==> src/rtl/sclr_splitter.sv <==
// Signed-digit scalar splitter: cuts each scalar into P_NUM_WIN windows and
// recodes them to {sign, magnitude} digits for the accumulator.
// Latency P_NUM_WIN cycles (one register stage per window, output register included).
// Backpressure: a single global enable freezes every stage while the output
// beat is held; input ready drops in the same cycle.
//
// Ports:
//   clk, rst                    clock, synchronous active-high reset
//   axis_s_sclr_*               input scalar stream (data/valid/last/ready)
//   axis_m_red_scal_*           output digit stream; window k occupies
//                               data[k*P_RED_SCLR_W +: P_RED_SCLR_W], MSB = sign
//
// Build option: define SCLR_SPLIT_SIGNED_EN for signed-digit recoding; without
// it the windows are passed through unsigned with identical timing.
module sclr_splitter #(
  parameter int P_SCLR_W     = 253,
  parameter int P_NUM_WIN    = 7,
  parameter int P_RED_SCLR_W = 38
) (
  input  logic                              clk,
  input  logic                              rst,
  input  logic [P_SCLR_W-1:0]               axis_s_sclr_data_i,
  input  logic                              axis_s_sclr_valid_i,
  input  logic                              axis_s_sclr_last_i,
  output logic                              axis_s_sclr_ready_o,
  output logic [P_NUM_WIN*P_RED_SCLR_W-1:0] axis_m_red_scal_data_o,
  output logic                              axis_m_red_scal_valid_o,
  output logic                              axis_m_red_scal_last_o,
  input  logic                              axis_m_red_scal_ready_i
);

  localparam int W  = P_RED_SCLR_W - 1;        // window / magnitude width
  localparam int PW = P_NUM_WIN * W;           // zero-padded scalar width
  localparam int DW = P_NUM_WIN * P_RED_SCLR_W;

`ifdef SCLR_SPLIT_SIGNED_EN
  localparam bit SIGNED_EN = 1'b1;
`else
  localparam bit SIGNED_EN = 1'b0;
`endif

  // Largest digit that stays positive: 2^(W-1).
  localparam logic [W:0] HALF = (W+1)'(1) << (W-1);

  // The top window must be strictly narrower than W bits so that
  // top window + carry never exceeds 2^(W-1).
  if (P_RED_SCLR_W < 2) begin : g_bad_red_w
    $error("sclr_splitter: P_RED_SCLR_W must be at least 2");
  end
  if (PW <= P_SCLR_W) begin : g_bad_win
    $error("sclr_splitter: P_NUM_WIN*(P_RED_SCLR_W-1) must exceed P_SCLR_W");
  end

  logic          en;
  logic [PW-1:0] sclr_pad;

  // One enable for the whole pipe: stalls freeze everything, bubbles included.
  assign en                  = !axis_m_red_scal_valid_o || axis_m_red_scal_ready_i;
  assign axis_s_sclr_ready_o = en && !rst;
  assign sclr_pad            = {{(PW-P_SCLR_W){1'b0}}, axis_s_sclr_data_i};

  for (genvar k = 0; k < P_NUM_WIN; k++) begin : g_stage
    // Stage k sees windows k..P_NUM_WIN-1; window k sits in the low W bits.
    localparam int RAW_W = (P_NUM_WIN - k) * W;

    logic             vld_in;
    logic             last_in;
    logic             c_in;
    logic [RAW_W-1:0] raw_in;
    logic [DW-1:0]    dig_in;

    logic [W-1:0]     win;
    logic [W:0]       d;
    logic [W-1:0]     neg;
    logic             rec;
    logic             sgn;
    logic [W-1:0]     mag;
    logic [DW-1:0]    dig_nxt;

    logic             vld_q;
    logic             last_q;
    logic [DW-1:0]    dig_q;

    if (k == 0) begin : g_head
      assign vld_in  = axis_s_sclr_valid_i;
      assign last_in = axis_s_sclr_last_i;
      assign c_in    = 1'b0;
      assign raw_in  = sclr_pad;
      assign dig_in  = '0;
    end else begin : g_body
      assign vld_in  = g_stage[k-1].vld_q;
      assign last_in = g_stage[k-1].last_q;
      assign c_in    = g_stage[k-1].g_fwd.c_q;
      assign raw_in  = g_stage[k-1].g_fwd.raw_q;
      assign dig_in  = g_stage[k-1].dig_q;
    end

    assign win = raw_in[W-1:0];
    assign d   = {1'b0, win} + {{W{1'b0}}, c_in};
    // 2^W - d modulo 2^W; d = 2^W yields 0, which is then emitted as +0.
    assign neg = '0 - d[W-1:0];

    // Recode to a negative digit only above 2^(W-1); the top window never recodes.
    assign rec = SIGNED_EN && (k < P_NUM_WIN - 1) && (d > HALF);
    assign mag = rec ? neg : (SIGNED_EN ? d[W-1:0] : win);
    assign sgn = rec && (neg != '0);

    always_comb begin
      dig_nxt = dig_in;
      dig_nxt[k*P_RED_SCLR_W +: P_RED_SCLR_W] = {sgn, mag};
    end

    always_ff @(posedge clk) begin
      if (rst) begin
        vld_q  <= 1'b0;
        last_q <= 1'b0;
        dig_q  <= '0;
      end else if (en) begin
        vld_q  <= vld_in;
        last_q <= last_in;
        dig_q  <= dig_nxt;
      end
    end

    // Carry and unresolved windows only exist between stages.
    if (k < P_NUM_WIN - 1) begin : g_fwd
      logic [RAW_W-W-1:0] raw_q;
      logic               c_q;

      always_ff @(posedge clk) begin
        if (rst) begin
          raw_q <= '0;
          c_q   <= 1'b0;
        end else if (en) begin
          raw_q <= raw_in[RAW_W-1:W];
          c_q   <= rec;
        end
      end
    end
  end

  assign axis_m_red_scal_data_o  = g_stage[P_NUM_WIN-1].dig_q;
  assign axis_m_red_scal_valid_o = g_stage[P_NUM_WIN-1].vld_q;
  assign axis_m_red_scal_last_o  = g_stage[P_NUM_WIN-1].last_q;

endmodule
==> config.mk <==
export PLATFORM = asap7
export DESIGN_NAME = sclr_splitter
export DESIGN_NICKNAME = d
export VERILOG_FILES = /design/src/rtl/sclr_splitter.sv
export SDC_FILE = /design/constraint.sdc
export NUM_CORES = 2
export LEC_CHECK = 0
export ABC_AREA = 1
export BUFFER_PORTS_ARGS = -buffer_cell BUFx4_ASAP7_75t_R
export CORE_MARGIN = 1
export CORE_UTILIZATION = 55
export CORNER = TC
export DETAILED_ROUTE_END_ITERATION = 10
export PLACE_DENSITY = 0.75
export REMOVE_ABC_BUFFERS = 1
export SETUP_SLACK_MARGIN = 10.0
export SLEW_MARGIN = 20
export SYNTH_ARGS = -nofsm -noshare
export SYNTH_HDL_FRONTEND = slang
export SYNTH_SLANG_ARGS = --single-unit
==> constraint.sdc <==
# times in ps, capacitances in fF
create_clock -name clk -period 350 [get_ports clk]
set_input_delay 17.5 -clock clk [delete_from_list [all_inputs] [get_ports clk]]
set_output_delay 17.5 -clock clk [all_outputs]
set_load 0.5 [all_outputs]
# == Yosys cells after proc, flatten, opt, wreduce, memory -nomap -nowiden ==
# Index checks and enable logic that the tools add are counted.
# Widths: inputs -> output; s select.
# totals
regBits,1785
output_inout_bits,269
word_cells,31
# op_classes
n_reduce_logical,4
# ops
operator,count
$logic_not 1->1,2
$logic_and 1x1->1,1
$logic_or 1x1->1,1

# == Longest topological paths before layout ==
# logic_depth
depth_word,3
depth_mapped,7
depth_no_buf,3

# == Worst setup path after synthesis ==
# Ideal clock, no wire load.
# synth_timing
path_type,register -> register
startpoint,"register g_stage[6].vld_q, in the netlist axis_m_red_scal_valid_o"
endpoint,"register g_stage[6].dig_q[118], in the netlist axis_m_red_scal_data_o[118]"
setup_ps,21.5
t_arrival_ps,195.6
t_required_ps,328.5
setup_slack_ps,132.9
path_stages_with_launch,7
n_path_buf,4
synth_period_minus_slack_ps,217.1
cell_sequence,DFFHQNx1 -> BUFx3 -> BUFx3 -> BUFx2 -> BUFx2 -> OAI21x1 -> AOI21x1
# synth_via
elab_chain_cells,2
# synth_rtl
element,line,rtl
from (decl),80,logic vld_q;
from (signal assigned),119,vld_q <= vld_in;
$logic_not 1->1,58,assign en = !axis_m_red_scal_valid_o || axis_m_red_scal_ready_i;
$logic_or 1x1->1,58,
to (signal assigned),121,dig_q <= dig_nxt;
to (decl),82,logic [DW-1:0] dig_q;
# No other way between the ends.
# A chain may end at the register's enable or synchronous reset.

# == Worst setup path after layout ==
# layout_timing
startpoint,"register g_stage[6].vld_q, in the netlist axis_m_red_scal_valid_o"
endpoint,register g_stage[0].g_fwd.raw_q[83]
# layout_via
elab_chain_cells,2
# layout_rtl
element,line,rtl
$logic_not 1->1,58,
$logic_or 1x1->1,58,
to (signal assigned),135,raw_q <= raw_in[RAW_W-1:W];
to (decl),127,logic [RAW_W-W-1:0] raw_q;
# No other way between the ends.

==> results.cfg <==
[status]
status = completed

[worst_setup_path]
cp_slowest_cell = DFFHQNx3
path_cells = BUFx6f > BUFx4f > BUFx6f > BUFx6f > BUFx10 > OAI21x1 > AOI21x1
slowest_delay_ps = 75
critical-path-top-delay-family = buffers and inverters
endpoint_kind = flop
critPathKind = reg2reg
worstPathRequired_ps = 439
critPathBufInv = 5
worst-path-max-fanout = 52
cp.arrival_ps = 436
start_kind = flop
cpMostUsedCell = BUFx6f

[sta]
tightest_slew_ps = 282
finalSetupViolCount = 0
finalSetupTns_ps = 0
min_period_over_period = 0.992
max-slew-margin-rel = 0.117
max_freq_mhz = 2880
drv_slew = 0
hold_viol_final = 0
layout_min_cycle_time_ps = 347
fin_skew_ps = 11.2
timing.hold.ws_ps = 24.4
rsz0062_at_grt = yes

[yosys]
yosysTopAreaCellShare = 0.420
netlist_instances = 9735
ys_types = 13
synth-seq-cells = 1785
synth_fa_ha_area_frac = 0
synth_compound_area_frac = 0.336
synthTopCellsByCount = 1,786 x INVx1, 1,785 x DFFHQNx1, 1,784 x AOI21x1, 1,784 x NAND2x1, 1,784 x OAI21x1
synth_area_leaders = DFFHQNx1 42%, AOI21x1 17%, OAI21x1 17%
yosysSeqAreaShare = 0.420
yosys.area_share.simple = 0.126
ys.flop_type = DFFHQNx1
synth_comb_area_leader = compound AO/OA/AOI/OAI gates
yosysWarnings = 1
synth.most_common_cell = INVx1
synth.avg_cell_area_um2 = 0.127
netlist_area_mm2 = 0.00124
synth-async-reset-ratio = 0
yosys.area.top_type = DFFHQNx1
synthXorXnorAreaFrac = 0

[routing]
drt_pre_antenna_iters = 5
wire_per_inst_um = 1.87
antenna_left = 0
drt-initial-drc-count = 1403
route.detailed.drc = 0
viasPerCell = 6.92
vias = 80670
wl_um = 21800

[global_route]
grt_max_degree = 134
grt_first_pass_wirelength_um = 36100
grt_overflow_total = 0
grtUsageTotal = 0.106
grt_pass1_vias = 75963

[clock_network]
cts_buffers = 95
htreeDepth = 3
clock_path_buffers = 3
clock_latency_ps = 102
cts.sink_count = 1785
cts_tree = built
clk_pin_slew_ps = 19
clockRootBuffer = BUFx16f

[placement]
io_buffers = 513
dpl_cell_area_mm2 = 0.00127
dp_hpwl_um = 12800
routabilityCongestion = 0.538
dpl.cell_count = 10129

[floorplanning]
start_util = 0.553
die_w_um = 49.5
die_area_mm2 = 0.00245
die_h_um = 49.5
core_mm2 = 0.00224
floorplan.rows = 175
ios = 527

[layout]
antenna_cells = 0
nNetsFinal = 11407
design_area_mm2 = 0.00143
drive_gt1_frac = 0.204
final_cells = 11662
area_delta_synth_final_pct = 15.3
fillers = 10389
fin_util = 0.638

[min_path]
min_path_type = in2reg

[job]
drv_cap = 0

[power_and_ir_drop]
p_per_area_mw_per_mm2 = 8900
leakagePower_nw = 1290
max-vdd-ir-drop_mv = 5.91
## cell type report
class	count	area [µm²]	share of cell area
clock buffer	142	49.5	0.0346
clock inverter	30	3.76	0.00263
inverter	1786	78.1	0.0547
multi-input combinational	5355	573	0.401
sequential	1785	521	0.364
tap	438	12.8	0.00894
tie	13	0.569	0.000398
timing repair buffer	2113	190	0.133
## layer usage
metal  GRT usage  wire length (µm)  up-vias
M1             -                 -    33067
M7             0                 0        -
M2         0.252              8360    44317
M3         0.230             11500     2759
M5        0.0192               555        4
M4        0.0155              1370      521
M6             0                 0        2
## report_power, final
group | internal, mW | leakage (nW) | switching (mW) | total [mW]
sequential | 6.17 | 395 | 0.0368 | 6.21
clock | 3.19 | 82.9 | 2.17 | 5.36
combinational | 0.450 | 808 | 0.694 | 1.14
## worst register-to-register path, stage delays in order (launching register included)
cell      delay, ps
DFFHQNx3         75
BUFx6f           25
BUFx4f           21
BUFx6f           26
BUFx6f           40
BUFx10           47
OAI21x1          86
AOI21x1          17
## registers in the layout (all words and copies together), names as in the netlist
register and flops:
axis_m_red_scal_last_o 1, g_stage.g_fwd.raw_q 741, axis_m_red_scal_valid_o 1, g_stage.last_q 6, axis_m_red_scal_data_o 253, g_stage.vld_q 6
g_stage.dig_q 777
## cells in the final DEF (no fill, tap or decap), types with 10 or more instances in the layout
master / Yosys / routed
BUFx3: 87 / 129
NAND2x1: 1784 / 1780
BUFx16f: 0 / 20
INVx5: 0 / 10
INVx1: 1786 / 1786
TIELOx1: 1 / 13
DFFHQNx1: 1785 / 1784
BUFx2: 608 / 1340
BUFx4: 0 / 513
BUFx10: 0 / 41
BUFx4f: 16 / 17
INVx3: 0 / 14
BUFx6f: 97 / 71
BUFx24: 0 / 110
AOI21x1: 1784 / 1784
OAI21x1: 1784 / 1784
## kinds of logic (layout without fill, tap and decap cells)
kind of cell           Yosys count  in the layout
AO/OA/AOI/OAI                 3569           3569
buffers and inverters         2594           4071
AND/OR/NAND/NOR               1786           1786
flip-flops                    1785           1785
other                            1             13
## path summary, 6_finish.rpt
kind                           start                     endpoint  slack (ps)  cells past startpoint
max          axis_m_red_scal_valid_o   g_stage[0].g_fwd.raw_q[83]           3                      7
min          axis_s_sclr_data_i[182]  g_stage[0].g_fwd.raw_q[145]          24                      8
max reg2reg  axis_m_red_scal_valid_o   g_stage[0].g_fwd.raw_q[83]           3                      7
min reg2reg        g_stage[0].last_q            g_stage[1].last_q          54                      3
## metrics by stage
step	power (mW)	worst slack (ps)
final	12.7	2.95
after global routing	13.0	-0.199
after CTS	12.8	11.6
after detailed placement	7.30	31.6
after global placement	7.29	31.1
after floorplan	6.97	-48887
## repair_timing
item | CTS | global route
hold endpoints to repair | 437 | 0
hold buffers | 1331 | 0
setup buffers | 7 | 0
setup endpoints to repair | 2 | 501
pin swaps | 0 | 48
gates resized for setup | 10 | 41
gates cloned | 4 | 10
Note: power is estimated with default switching activity, not from simulation.
